## src/rtl/trap_ctrl.sv

```systemverilog
// Trap sequencer feeding the CSR trap read/write channel.
// On an exception or interrupt it writes mepc, mcause, mtval and mstatus,
// one CSR per cycle, and then redirects the PC to mtvec. On mret it restores
// MIE from MPIE and redirects the PC to mepc. The pipeline is held for the
// whole sequence, starting in the accept cycle itself.
module trap_ctrl #(
  parameter int                    CSR_ADDR_W   = 12,
  parameter logic [CSR_ADDR_W-1:0] ADDR_MSTATUS = 12'h300,
  parameter logic [CSR_ADDR_W-1:0] ADDR_MTVEC   = 12'h305,
  parameter logic [CSR_ADDR_W-1:0] ADDR_MEPC    = 12'h341,
  parameter logic [CSR_ADDR_W-1:0] ADDR_MCAUSE  = 12'h342,
  parameter logic [CSR_ADDR_W-1:0] ADDR_MTVAL   = 12'h343
) (
  input  logic                  clk,
  input  logic                  rst,
  input  logic                  ecall_i,
  input  logic                  ebreak_i,
  input  logic                  illegal_i,
  input  logic [31:0]           inst_i,
  input  logic [31:0]           inst_pc_i,
  input  logic [31:0]           pc_next_i,
  input  logic                  mret_i,
  input  logic                  hx_valid,
  input  logic                  ex_trap_valid_i,
  input  logic                  soft_trap_valid_i,
  input  logic                  tcmp_trap_valid_i,
  input  logic                  mstatus_MIE3,
  input  logic [31:0]           mepc_i,
  output logic                  trap_csr_we_o,
  output logic [CSR_ADDR_W-1:0] trap_csr_addr_o,
  output logic [31:0]           trap_csr_wdata_o,
  input  logic [31:0]           trap_csr_rdata_i,
  output logic                  hold_o,
  output logic                  jump_o,
  output logic [31:0]           jump_addr_o
);

  typedef enum logic [2:0] {
    IDLE, W_MEPC, W_MCAUSE, W_MTVAL, W_MSTATUS, JUMP, R_MSTATUS, R_JUMP
  } state_t;

  state_t      state_q, state_d;
  logic [31:0] cause_q, cause_d;
  logic [31:0] epc_q, epc_d;
  logic [31:0] tval_q, tval_d;

  logic exc_any;
  logic irq_take;
  logic accept_trap;
  logic accept_mret;
  logic accept;

  // Mode bits in rdata[1:0] are ignored: only direct-mode vectoring is supported.
  logic unused_rdata_bits;
  assign unused_rdata_bits = ^trap_csr_rdata_i[1:0];

  // Acceptance decision; gated by rst so every output reads 0 while reset is held.
  always_comb begin
    exc_any     = illegal_i | ebreak_i | ecall_i;
    irq_take    = hx_valid & mstatus_MIE3 &
                  (ex_trap_valid_i | soft_trap_valid_i | tcmp_trap_valid_i);
    accept_trap = ~rst & (state_q == IDLE) & (exc_any | (~mret_i & irq_take));
    accept_mret = ~rst & (state_q == IDLE) & ~exc_any & mret_i;
    accept      = accept_trap | accept_mret;
  end

  // Next state and latched trap context (cause/epc/tval captured on accept).
  always_comb begin
    state_d = state_q;
    cause_d = cause_q;
    epc_d   = epc_q;
    tval_d  = tval_q;
    case (state_q)
      IDLE: begin
        if (accept_trap) begin
          state_d = W_MEPC;
          if (illegal_i) begin
            cause_d = 32'd2;
            epc_d   = inst_pc_i;
            tval_d  = inst_i;
          end else if (ebreak_i) begin
            cause_d = 32'd3;
            epc_d   = inst_pc_i;
            tval_d  = inst_pc_i;
          end else if (ecall_i) begin
            cause_d = 32'd11;
            epc_d   = inst_pc_i;
            tval_d  = 32'd0;
          end else begin
            if (ex_trap_valid_i)        cause_d = 32'h8000_000B;
            else if (soft_trap_valid_i) cause_d = 32'h8000_0003;
            else                        cause_d = 32'h8000_0007;
            epc_d  = pc_next_i;
            tval_d = 32'd0;
          end
        end else if (accept_mret) begin
          state_d = R_MSTATUS;
        end
      end
      W_MEPC:    state_d = W_MCAUSE;
      W_MCAUSE:  state_d = W_MTVAL;
      W_MTVAL:   state_d = W_MSTATUS;
      W_MSTATUS: state_d = JUMP;
      JUMP:      state_d = IDLE;
      R_MSTATUS: state_d = R_JUMP;
      R_JUMP:    state_d = IDLE;
      default:   state_d = IDLE;
    endcase
  end

  // State and context registers; reset abandons any sequence in flight.
  always_ff @(posedge clk or posedge rst) begin
    if (rst) begin
      state_q <= IDLE;
      cause_q <= 32'd0;
      epc_q   <= 32'd0;
      tval_q  <= 32'd0;
    end else begin
      state_q <= state_d;
      cause_q <= cause_d;
      epc_q   <= epc_d;
      tval_q  <= tval_d;
    end
  end

  // CSR channel and redirect decode; mstatus and mtvec are read combinationally.
  always_comb begin
    trap_csr_we_o    = 1'b0;
    trap_csr_addr_o  = '0;
    trap_csr_wdata_o = 32'd0;
    jump_o           = 1'b0;
    jump_addr_o      = 32'd0;
    case (state_q)
      W_MEPC: begin
        trap_csr_we_o    = 1'b1;
        trap_csr_addr_o  = ADDR_MEPC;
        trap_csr_wdata_o = epc_q;
      end
      W_MCAUSE: begin
        trap_csr_we_o    = 1'b1;
        trap_csr_addr_o  = ADDR_MCAUSE;
        trap_csr_wdata_o = cause_q;
      end
      W_MTVAL: begin
        trap_csr_we_o    = 1'b1;
        trap_csr_addr_o  = ADDR_MTVAL;
        trap_csr_wdata_o = tval_q;
      end
      W_MSTATUS: begin
        // MPIE <= MIE, MIE <= 0
        trap_csr_we_o    = 1'b1;
        trap_csr_addr_o  = ADDR_MSTATUS;
        trap_csr_wdata_o = {24'h0, trap_csr_rdata_i[3], 3'h0, 1'b0, 3'h0};
      end
      JUMP: begin
        trap_csr_addr_o = ADDR_MTVEC;
        jump_o          = 1'b1;
        jump_addr_o     = {trap_csr_rdata_i[31:2], 2'b00};
      end
      R_MSTATUS: begin
        // MIE <= MPIE, MPIE <= 1
        trap_csr_we_o    = 1'b1;
        trap_csr_addr_o  = ADDR_MSTATUS;
        trap_csr_wdata_o = {24'h0, 1'b1, 3'h0, trap_csr_rdata_i[7], 3'h0};
      end
      R_JUMP: begin
        jump_o      = 1'b1;
        jump_addr_o = mepc_i;
      end
      default: ;
    endcase
    hold_o = (state_q != IDLE) | accept;
  end

endmodule
```

## config.mk

```make
export PLATFORM = asap7
export DESIGN_NAME = trap_ctrl
export DESIGN_NICKNAME = d
export VERILOG_FILES = /design/src/rtl/trap_ctrl.sv
export SDC_FILE = /design/constraint.sdc
export NUM_CORES = 1
export LEC_CHECK = 0
export ABC_AREA = 1
export BUFFER_PORTS_ARGS = -buffer_cell BUFx2_ASAP7_75t_R
export CAP_MARGIN = 5
export CORE_ASPECT_RATIO = 1.2
export CORE_MARGIN = 1
export CORE_UTILIZATION = 23
export CORNER = BC
export CTS_CLUSTER_DIAMETER = 5
export CTS_CLUSTER_SIZE = 28
export DETAILED_ROUTE_END_ITERATION = 8
export HOLD_SLACK_MARGIN = 10.0
export PLACE_DENSITY_LB_ADDON = 0.3
export SYNTH_ARGS = -nofsm -noshare
export SYNTH_HDL_FRONTEND = slang
export SYNTH_SLANG_ARGS = --single-unit
```

## constraint.sdc

```tcl
# times in ps, capacitances in fF
create_clock -name clk -period 360 [get_ports clk]
set_input_delay 72 -clock clk [delete_from_list [all_inputs] [get_ports clk]]
set_output_delay 72 -clock clk [all_outputs]
set_load 1 [all_outputs]
```

### Yosys cells after proc, flatten, opt, wreduce, memory -nomap -nowiden

Cells that the tools add are included.

* register bits after elaboration: 99
* input port bits: 171
* output and inout port bits: 79
* word-level logic and storage cells: 53

* equality and inequality tests: 8
* mux-type cells: 18
* bitwise operators: 17
* reductions and logical operators: 6

Operators by type and width (number)
* 32-bit 2-to-1 mux: 8
* 32-bit one-hot mux with 5 select lines: 1
* 32-bit one-hot mux with 2 select lines: 1
* 10-bit one-hot mux with 5 select lines: 1
* 3-bit one-hot mux with 7 select lines: 1
* 3-bit equality test, second input constant: 4
* 3-bit 2-to-1 mux: 3
* 1-bit bitwise AND: 7
* 1-bit OR: 7
* 3-bit by 2-bit equality test with 1-bit output, second input constant: 2
* 5-bit OR reduction: 1
* 4-bit 2-to-1 mux: 1
* 2-bit OR reduction: 2
* 3-bit by 1-bit equality test with 1-bit output, second input constant: 1
* 3-bit logical NOT: 1
* 3-bit inequality test, second input constant: 1
* 1-bit inverter: 3
* 3-bit nonzero test: 1
* 1-bit 2-to-1 mux: 2
* 2-bit AND reduction: 1

### Depth between registers and ports, before layout

Gate-level depths: netlist of the first run.

* depth in word-level cells: 8
* mapped depth: 8
* gate-level depth less buffers: 6

### Worst setup path after synthesis of the first run

OpenSTA, ideal clock, no wires.

* kind: input port to output port
* from: in rst
* to: out hold_o
* arrival: 321.8 ps
* data required time: 288.0 ps
* setup slack: -33.8 ps
* stages: 3
* path buffers: 0
* path through: INVx1 -> AOI211x1 -> INVx1

* longest elaborated chain between the ends: 6
* elaborated cells on any way between the ends: 7
* those cells by class: 7 x bitwise

RTL lines
* start: declaration: line 15 `input logic rst,`
* 1-bit inverter (*): line 62, 63
* 1-bit bitwise AND (*): line 62, 63
* 1-bit bitwise AND (2 in a row): line 63 `accept_mret = ~rst & (state_q == IDLE) & ~exc_any & mret_i;`
* 1-bit OR (*): line 64 `accept = accept_trap | accept_mret;`
* 1-bit OR (*): line 172 `hold_o = (state_q != IDLE) | accept;`
* end: declaration: line 33 `output logic hold_o,`

Every way passes the cells marked *; elsewhere a longest branch is shown, timed or not.

### Worst setup path after layout of the first run

* from: reg state_q[0]
* to: out trap_csr_wdata_o[11]

* longest elaborated chain between the ends: 2
* elaborated cells on any way between the ends: 6
* those cells by class: 5 x eq/ne; 1 x mux

RTL lines
* start: declaration: line 42 `state_t state_q, state_d;`
* start signal: assignment: line 119 `state_q <= state_d;`
* 3-bit equality test (tied with other cells): line 133 `case (state_q)`
* 32-bit one-hot mux with 5 select lines (*): line 133
* end: declaration: line 31 `output logic [31:0] trap_csr_wdata_o,`

Marks and branches as above.

==> results.md, run 1 <==
* Max Clock Freq at between 3000 and 4000 MHz
* Clock share of power at 12.7%
* Hpwl dp at between 1500 and 2000 um
* RSZ-0062 raised after global routing: false
* Vias in the first global route at ~6.1k
* Netlist cell types at 26
* Yosys warns at 1
* Worst Setup SP: state_q[0]$_DFFE_PP0P_
* Ratio of cells with drive above 1 in the final layout at 32.60%
* Finished Layout Cells at between 1k and 1.5k
* Design Power at 1.710 mW
* Final core utilization at 30.54%
* Clock latency on the worst-skew pair at 49 ps
* Initial DRC Count at 122
* Setup CP Type: flop to output port
* Sequential element share of the synthesized area at a little under two fifths
* Placer Congestion at 0.5390
* Remaining DRCs at 0
* Wire length per cell at 2.226 um
* Width of the die at 18.34 um
* CTS buffer count at 9
* Critical Path Fanout Max at 27
* Placed Instances at 987
* Comb pwr share at between 50% and 60%
* Core Box Area at 317.0 um^2
* Main synth FF type: DFFASRHQNx1
* Final wirelength at 2233 um
* Die Y at 21.60 um
* Overall Global Routing Usage at 6.753%
* Nets at between 1k and 1.5k
* Average cell area after synthesis at 0.1297 um^2
* Tcrit/Tclk final at 92.30%
* Fillers at 1558
* Via count at 6418
* Antenna viol nets, final at 0
* Leak at 43.46 nW
* Initial core utilization at 23.24%
* Setup Total Neg Slack at 0 ps
* Async S/R FF share, synth at 100.0%
* Final setup viols at 0
* Worst min path class: input pin to async pin
* # diodes at 0
* FF+latch count, synth at 72
* First-pass DRT Iterations at 4
* Clock Sink Count at 72
* Sequential power share at 32.0%
* CP startpoint kind: flop
* Relative slew margins at 53.98%
* Row count at 72
* Final slew viol count at 0
* CTS tree: done
* Final worst path period need at between 300 and 400 ps
* Die area at 396.2 um^2
* Critical Path AT at 260 ps
* Worst-path clk slew at around 19 ps
* Critical R2R Launch: state_q[2]$_DFFE_PP0P_
* Status: completed
* Internal at a little under 1 mW
* Clock Path Buffers at 2
* Total net switching power at roughly 720 uW
* Area Growth Syn to Fin at 31.41%
* Mapped cell area at 73.67 um^2
* GRT Residual Overflow at 0
* Gate Count Post-Synth at 568
* CP endpoint kind: output port
* Final-report hold violation count at 0
* Max-cap violation count at 0
* CTS root buf: BUFx4
* Buffers on Ports at 241
* Worst-Margin Slew at 147.3 ps
* First-pass GRT wire length at 3335 um
* CP required at 288 ps
* Pin count of the biggest net entering global routing at 71
* Switching Share at 42.35%
* Setup Skew at 3.595 ps
* PwrDens at 17670 nW/um^2
* Peak VDD IR at ~0.0065 V
* Setup Buffers After CTS at 0
* H-tree depth at 3
* DR vias/cell at ~6.4
* IO Pins at 250
## kinds of logic (layout without fill, tap and decap cells)
| group | after synthesis | in the layout | share of synthesized area [%] |
|---|---|---|---|
| AO/OA/AOI/OAI | 239 | 239 | 37.13 |
| buffers and inverters | 151 | 366 | 12.78 |
| flip-flops | 72 | 72 | 37.05 |
| other | 2 | 78 | 0.1187 |
| AND/OR/NAND/NOR | 104 | 104 | 12.92 |
## routing by layer
layer | wire length, um | track usage [%] | part of all wire [%]
M7 | 0 | 0 | 0
M6 | 0 | 0 | 0
M5 | 129 | 2.936 | 5.8
M4 | 238 | 2.515 | 11
M3 | 1009 | 12.61 | 45
M2 | 856 | 15.19 | 38
## repair_timing
item	4_1_cts	5_1_grt
setup endpoints to repair	26	0
gates resized for setup	1	0
hold buffers	0	0
endpoints found under the hold margin	0	0
## cell usage after synthesis (2+ instances only)
library cell,n,share of area [%]
AND2x2,2,0.24
AND3x1,8,0.95
AO21x1,40,4.7
AO221x1,5,0.99
AO22x1,32,5.7
AO32x1,56,8.9
AOI21x1,16,2.5
BUFx12f,4,1.4
BUFx2,40,4.0
BUFx3,9,1.1
BUFx6f,3,0.59
DFFASRHQNx1,72,37
INVx1,94,5.6
NAND2x1,54,6.4
NAND3x1,2,0.44
NOR2x1,33,3.9
NOR3x1,2,0.44
OA21x2,2,0.28
OAI21x1,87,14
## critical path, stage by stage, from the launching register on
cell and delay, ps:
DFFASRHQNx1 59, NOR2x1 19, NAND2x1 31, INVx2 40, AO32x1 40, BUFx2 15
## state kept, by name, summed over array words and instances, names as in the netlist
name	count
epc_q	32
cause_q	5
tval_q	32
state_q	3
## layout by cell type (no fill, tap or decap)
cell type,n
TIELOx1,6
AOI211x1,1
AND3x1,8
AO22x1,32
OA21x2,2
NAND2x2,1
TIEHIx1,72
INVx3,3
BUFx4,9
AND2x4,1
NOR2x1,33
INVx1,92
BUFx3,10
OR4x1,1
BUFx6f,5
AO221x1,5
AO32x1,56
BUFx2,242
BUFx8,1
INVx5,1
NAND2x1,54
AND2x2,2
AOI21x1,16
AO21x1,40
DFFASRHQNx1,72
INVx2,2
OAI21x1,87
NOR3x1,2
BUFx12,1
NAND3x1,2
## final timing paths
path,cells past startpoint,slack [ps],to
worst max-delay path,5,28,trap_csr_wdata_o[11]
worst min-delay path,2,22,state_q[1]$_DFFE_PP0P_
worst max register to register,7,97,tval_q[26]$_DFFE_PP0P_
worst min register to register,1,39,cause_q[1]$_DFFE_PP0P_
max in group asynchronous,3,263,tval_q[25]$_DFFE_PP0P_
min in group clk,3,35,epc_q[24]$_DFFE_PP0P_
## metrics by stage
stage / area (um^2) / worst slack (ps) / hold WS (ps)
2_1_floorplan: 77.01 / 65.43 / 36.03
3_3_place_gp: 95.08 / 52.01 / 37.35
3_5_place_dp: 95.08 / 49.68 / 38.05
4_1_cts: 96.81 / 24.83 / 19.99
5_1_grt: 96.81 / 16.31 / 20.06
6_report: 96.81 / 27.72 / 22.42
## area by class of cell
cell class | instances | area, um^2 | share of cell area, %
clock inverter | 4 | 0.3208 | 0.3313
tie | 78 | 3.412 | 3.524
inverter | 94 | 4.141 | 4.277
clock buffer | 12 | 1.400 | 1.446
multi-input combinational | 343 | 36.87 | 38.09
tap | 144 | 4.199 | 4.337
timing repair buffer | 256 | 19.17 | 19.80
sequential | 72 | 27.29 | 28.19
## power by group through the flow
stage / clock network [mW] / logic [mW] / registers, mW
2_1_floorplan: 0 / 0.742 / 0.551
3_3_place_gp: 0 / 0.951 / 0.556
3_5_place_dp: 0 / 0.951 / 0.557
4_1_cts: 0.222 / 0.954 / 0.548
5_1_grt: 0.231 / 1.00 / 0.554
6_report: 0.216 / 0.947 / 0.547
Power figures use the tool's default switching activity.
==> run 2: changes to the inputs <==
--- a/config.mk
+++ b/config.mk
@@ -5,7 +5,7 @@
 export SDC_FILE = /design/constraint.sdc
 export NUM_CORES = 1
 export LEC_CHECK = 0
-export ABC_AREA = 1
+export ABC_AREA = 0
 export BUFFER_PORTS_ARGS = -buffer_cell BUFx2_ASAP7_75t_R
 export CAP_MARGIN = 5
 export CORE_ASPECT_RATIO = 1.2
@@ -15,8 +15,10 @@
 export CTS_CLUSTER_DIAMETER = 5
 export CTS_CLUSTER_SIZE = 28
 export DETAILED_ROUTE_END_ITERATION = 8
+export GPL_ROUTABILITY_DRIVEN = 0
 export HOLD_SLACK_MARGIN = 10.0
 export PLACE_DENSITY_LB_ADDON = 0.3
+export RECOVER_POWER = 50
 export SYNTH_ARGS = -nofsm -noshare
 export SYNTH_HDL_FRONTEND = slang
 export SYNTH_SLANG_ARGS = --single-unit
==> results.md, run 2 <==
* Initial core utilization at 23.19% (-0.045 points)
* Clock latency on the worst-skew pair at 47 ps (about the same)
* Clock Sink Count at 72 (unchanged)
* Overall Global Routing Usage at 6.838% (+0.085 points)
* Area Growth Syn to Fin at 31.86%
* Vias in the first global route at 6314 (+3.9%)
* Wire length per cell at 2.259 um (+1.4%)
* First-pass DRT Iterations at 2 (-2)
* Gate Count Post-Synth at 586 (+3.2%)
* Clock Path Buffers at 2 (unchanged)
* Buffers on Ports at 241 (unchanged)
* Top cells by count, synth: 76 x AND2x2, 74 x INVx1, 72 x DFFASRHQNx1
* Async S/R FF share, synth at 100.0% (unchanged)
* CTS tree: done
* Max-cap violation count at 0 (unchanged)
* Die Y at 21.82 um (+1.0%)
* Resized Gates After CTS at 0 (-1)
* FF+latch count, synth at 72 (unchanged)
* Peak VDD IR at 0.006507 V (+0.54%)
* Final slew viol count at 0 (unchanged)
* Setup Buffers After CTS at 0 (unchanged)
* Final worst path period need at 343.1 ps (+10.81 ps)
* Top cell type's share of synthesized area at 36.25% (-0.80 points)
* Critical Path AT at 271 ps (+11 ps)
* H-tree depth at 3 (unchanged)
* Switching Share at 38.43% (-3.9 points)
* Max incr delay on CP at 68 ps (+9 ps)
* Sequential power share at 35.2% (+3.2 points)
* CTS buffer count at 9 (unchanged)
* GRT Residual Overflow at 0 (unchanged)
* Hpwl dp at 1692 um (+1.7%)
* Cell family with most CP delay: buffers and inverters
* Setup Total Neg Slack at 0 ps (unchanged)
* Core Box Area at 324.6 um^2 (+2.4%)
* CP Buf/Inv Count at 3 (+1)
* Worst min path class: flop to flop
* Sequential element share of the synthesized area at 36.25% (-0.80 points)
* Remaining DRCs at 0 (unchanged)
* PwrDens at 18440 nW/um^2 (+4.4%)
* Main synth FF type: DFFASRHQNx1
* Final setup viols at 0 (unchanged)
* Yosys warns at 1 (unchanged)
* DR vias/cell at 6.425 (+0.41%)
* Netlist cell types at 27 (+3.8%)
* Die area at 404.0 um^2 (+2.0%)
* Width of the die at 18.52 um (+0.98%)
* CP required at 288 ps (about the same)
* CP max stage cell: DFFASRHQNx1
* Worst-Margin Slew at 231.1 ps (+83.86 ps)
* Relative slew margins at 27.77% (-26 points)
* CTS root buf: BUFx4
* Ratio of cells with drive above 1 in the final layout at 41.37% (+8.8 points)
* Critical Path Fanout Max at 16 (-41%)
* CP endpoint kind: output port
* Final wirelength at 2306 um (+3.3%)
* Tcrit/Tclk final at 95.30% (+3.0 points)
* Synth top area cells: DFFASRHQNx1 36%, AO22x1 11%, AOI21x1 10%
* CTS Hold Bufs at 0 (unchanged)
* Final core utilization at 30.58% (+0.044 points)
* # diodes at 0 (unchanged)
* Max Clock Freq at 2915 MHz (-3.2%)
* Pin count of the biggest net entering global routing at 73 (+2.8%)
* CP Cell Sequence: INVx1, BUFx3, AND2x2, OA211x2, OR3x1, BUFx2
* RSZ-0062 raised after global routing: false
* Most common cell after layout, fill and taps aside: BUFx2
* Commonest non-fill, non-tap cells in the layout: 247 x BUFx2, 76 x AND2x2, 74 x INVx1
* Via count at 6560 (+2.2%)
* Nets at 1041 (+1.6%)
* Total net switching power at 703.7 uW (-2.9%)
* Initial DRC Count at 105 (-14%)
* Comb pwr share at 51.8% (-3.6 points)
* Fillers at 1571 (+0.83%)
* Setup Skew at 2.545 ps (-1.050 ps)
* Mapped cell area at 75.29 um^2 (+2.2%)
* Worst-path clk slew at 17 ps (-2 ps)
* Clock share of power at 13.0% (+0.3 points)
* Average cell area after synthesis at 0.1285 um^2 (-0.94%)
* Final-report hold violation count at 0 (unchanged)
* Row count at 73 (+1.4%)
* Status: completed
* Internal at 1.127 mW (+14%)
* Top Registers: epc_q x32, tval_q x32, cause_q x5
* IO Pins at 250 (unchanged)
* Most common cell in the netlist: AND2x2
* Synth area leader: DFFASRHQNx1
* First-pass GRT wire length at 3484 um (+4.5%)
* Antenna viol nets, final at 0 (unchanged)
* Setup CP Type: flop to output port
* CP startpoint kind: flop
* Leak at 46.73 nW (+7.5%)
## run 2: cell types whose count changed after synthesis, moves of 20 or more
cell / change
AND2x2: +74
AND3x1: +30
AO21x1: +29
AO22x1: +29
AO32x1: -55
AOI21x1: +51
INVx1: -20
NAND2x1: -48
NOR2x1: -26
OAI21x1: -86
OAI22x1: +30
## run 2: power groups by stage
stage          clock network, mW  registers (mW)  logic, mW
5_1_grt                    0.252           0.655       1.00
6_report                   0.238           0.645      0.948
3_5_place_dp                   0           0.654      0.961
2_1_floorplan                  0           0.620      0.738
4_1_cts                    0.243           0.646      0.962
3_3_place_gp                   0           0.654      0.958
## run 2: final timing paths
path,to,cells after the start,start,slack (ps)
worst max-delay path,trap_csr_wdata_o[3],6,state_q[1]$_DFFE_PP0P_,17
worst min-delay path,cause_q[1]$_DFFE_PP0P_,1,cause_q[1]$_DFFE_PP0P_,39
worst max register to register,cause_q[2]$_DFFE_PP0P_,5,state_q[0]$_DFFE_PP0P_,33
worst min register to register,cause_q[1]$_DFFE_PP0P_,1,cause_q[1]$_DFFE_PP0P_,39
max in group asynchronous,tval_q[19]$_DFFE_PP0P_,3,rst,222
min in group asynchronous,state_q[0]$_DFFE_PP0P_,3,rst,97
## run 2: per-stage QoR
stage	power [mW]	cell area (um^2)	setup WS [ps]	hold slack [ps]	instances
CTS	1.851	99.58	15.05	39.47	1021
detailed placement	1.615	97.63	69.47	38.99	1005
global placement	1.612	97.63	68.28	38.58	1005
floorplan	1.358	78.62	5.156	37.23	662
global route	1.912	99.28	3.124	40.41	1021
finish	1.831	99.28	16.91	39.28	1021
## run 2: logic make-up after synthesis
group,share of synthesized area (%)
compound gates,36.97
buf+inv,10.65
flops,36.25
other cells,0.1162
simple gates,16.01
## run 2: metal layers
layer  wire length (um)  GRT usage [%]
M2                  891          15.59
M3                 1007          12.48
M4                  300          3.053
M5                  107          2.607
M6                    0              0
M7                    0              0
## run 2: worst reg2reg max path, stage by stage (launching register included)
cell	delay [ps]
DFFASRHQNx1	75
NAND3x1	37
NOR2x1	22
NAND2x1	72
BUFx2	65
AO32x1	43
## run 2: layout make-up
type	count	area, um^2	share of cell area (%)
clock buffers	15	1.881	1.895
multi-input cells	375	39.83	40.12
well taps	146	4.257	4.288
flip-flops and latches	72	27.29	27.49
clock inverters	1	0.07290	0.07343
tie cells	78	3.412	3.437
repair buffers	260	19.29	19.43
inverters	74	3.237	3.260
==> run 3: changes to the inputs <==
--- a/config.mk
+++ b/config.mk
@@ -8,7 +8,7 @@
 export ABC_AREA = 0
 export BUFFER_PORTS_ARGS = -buffer_cell BUFx2_ASAP7_75t_R
 export CAP_MARGIN = 5
-export CORE_ASPECT_RATIO = 1.2
+export CORE_ASPECT_RATIO = 1.4
 export CORE_MARGIN = 1
 export CORE_UTILIZATION = 23
 export CORNER = BC
==> results.md, run 3 (same netlist as run 2, synthesis figures left out) <==
* Status: completed
* CP Cell Sequence: BUFx2, NAND2x1, OR2x2, BUFx6f, OAI22x1, BUFx2
* Cell count of the worst reg-to-reg path at 6 (+1)
* CP max stage cell: OR2x2
* CP endpoint kind: output port
* Pin count of the biggest net entering global routing at 73 (unchanged)
* Final-report hold violation count at 0 (unchanged)
* Hold path start: tval_q[2]$_DFFE_PP0P_
* Initial DRC Count at 112 (+6.7%)
* H-tree depth at 3 (unchanged)
* Worst-Margin Slew at 252.3 ps (+21.16 ps)
* Final core utilization at 31.01% (+0.42 points)
* Hold Path Stages at 1 (unchanged)
* Critical R2R Launch: state_q[2]$_DFFE_PP0P_
* Most common cell after layout, fill and taps aside: BUFx2
* Hold path endpoint: tval_q[2]$_DFFE_PP0P_
* CTS buffer count at 9 (unchanged)
* Tcrit/Tclk final at 93.29% (-2.0 points)
* Leak at 46.65 nW (-0.17%)
* CP Buf/Inv Count at 3 (unchanged)
* Max-cap violation count at 0 (unchanged)
* Setup CP Type: flop to output port
* Max incr delay on CP at 53 ps (-16 ps)
* Commonest non-fill, non-tap cells in the layout: 248 x BUFx2, 76 x AND2x2, 74 x INVx1
* Clock latency on the worst-skew pair at 48 ps (about the same)
* DR vias/cell at 6.237 (-2.9%)
* Final worst path period need at 335.8 ps (-7.248 ps)
* Worst min path class: flop to flop
* Width of the die at 17.29 um (-6.6%)
* Final wirelength at 2239 um (-2.9%)
* CP startpoint kind: flop
* Clock Path Buffers at 2 (unchanged)
* RSZ-0062 raised after global routing: false
* Hpwl dp at 1678 um (-0.85%)
* Buffers on Ports at 241 (unchanged)
* CTS root buf: BUFx4
* Final slew viol count at 0 (unchanged)
* GRT Residual Overflow at 0 (unchanged)
* Overall Global Routing Usage at 6.705% (-0.13 points)
* Setup Total Neg Slack at 0 ps (unchanged)
* Setup Skew at 2.083 ps (-0.4619 ps)
* Remaining DRCs at 0 (unchanged)
* Peak VDD IR at 0.003501 V (-46%)
* IO Pins at 250 (unchanged)
* Antenna viol nets, final at 0 (unchanged)
* Vias in the first global route at 6170 (-2.3%)
* Clock Sink Count at 72 (unchanged)
* Relative slew margins at 21.16% (-6.6 points)
* Critical Path Fanout Max at 20 (+4)
* CTS tree: done
* Nets at 1039 (-0.19%)
* Top Registers: epc_q x32, tval_q x32, cause_q x5
* Worst-path clk slew at 18 ps (about the same)
* CTS Hold Bufs at 0 (unchanged)
* Die Y at 23.41 um (+7.3%)
* RR Endpoint: epc_q[23]$_DFFE_PP0P_
* Core Box Area at 320.7 um^2 (-1.2%)
* Resized Gates After CTS at 0 (unchanged)
* Most numerous cell on the critical path: BUFx2
* Via count at 6418 (-2.2%)
* Row count at 78 (+6.8%)
* Final setup viols at 0 (unchanged)
* Ratio of cells with drive above 1 in the final layout at 41.24% (-0.13 points)
* R2R Setup Slk at 74 ps (+40 ps)
* CP required at 288 ps (about the same)
* # diodes at 0 (unchanged)
* Area Growth Syn to Fin at 32.07%
* First-pass GRT wire length at 3422 um (-1.8%)
* Wire length per cell at 2.176 um (-3.7%)
* Setup Buffers After CTS at 0 (unchanged)
* First-pass DRT Iterations at 3 (+1)
* Fillers at 1597 (+1.7%)
* Die area at 404.7 um^2 (+0.18%)
* Initial core utilization at 23.48% (+0.28 points)
* Critical Path AT at 264 ps (-7 ps)
* Cell family with most CP delay: buffers and inverters
* Max Clock Freq at 2978 MHz (+2.2%)
* PwrDens at 18380 nW/um^2 (-0.34%)
[run 3: cell count changes in the layout (fill, tap and decap cells not counted), sizes merged]
cell,before,now
BUF,275,273
[run 3: layer usage]
layer / wire length, um / track usage (%)
M2: 853 / 15.02
M3: 996 / 12.17
M4: 280 / 3.436
M5: 109 / 2.521
M6: 0 / 0
M7: 0 / 0
[run 3: worst reg2reg max path, stage delays in order, from the launching register on]
cell and delay (ps):
DFFASRHQNx1 52, BUFx2 31, NAND3x1 23, NOR2x1 18, NAND2x1 40, BUFx2 63, AO22x1 46
[run 3: report_power, final]
group,switching (mW),leakage [nW],internal (mW)
clock,0.108,1.58,0.130
combinational,0.463,36.6,0.494
sequential,0.129,8.52,0.504
[run 3: worst max-delay path by stage]
stage	from	end	slack [ps]	cells after the start
finish	state_q[2]$_DFFE_PP0P_	trap_csr_wdata_o[16]	24	6
global route	state_q[2]$_DFFE_PP0P_	trap_csr_wdata_o[21]	11	6
CTS	state_q[2]$_DFFE_PP0P_	trap_csr_wdata_o[21]	26	6
detailed placement	ex_trap_valid_i	hold_o	72	6
global placement	ex_trap_valid_i	hold_o	72	6
floorplan	rst	hold_o	5	3
[run 3: area by class of cell]
class,count,area (um^2),share of cell area (%)
repair buffers,258,19.16,19.27
inverters,74,3.237,3.255
multi-input cells,375,39.83,40.06
well taps,156,4.549,4.575
flip-flops and latches,72,27.29,27.45
clock inverters,1,0.07290,0.07331
tie cells,78,3.412,3.431
clock buffers,15,1.881,1.891
[run 3: stage by stage]
stage / setup WS, ps / power [mW] / instance area, um^2 / instances / hold WS, ps
floorplan: 5.156 / 1.358 / 78.62 / 662 / 37.23
global placement: 71.78 / 1.607 / 97.74 / 1013 / 38.58
detailed placement: 71.55 / 1.612 / 97.74 / 1013 / 39.09
CTS: 25.55 / 1.847 / 99.70 / 1029 / 39.27
global route: 10.70 / 1.910 / 99.44 / 1029 / 40.42
finish: 24.16 / 1.828 / 99.44 / 1029 / 38.86
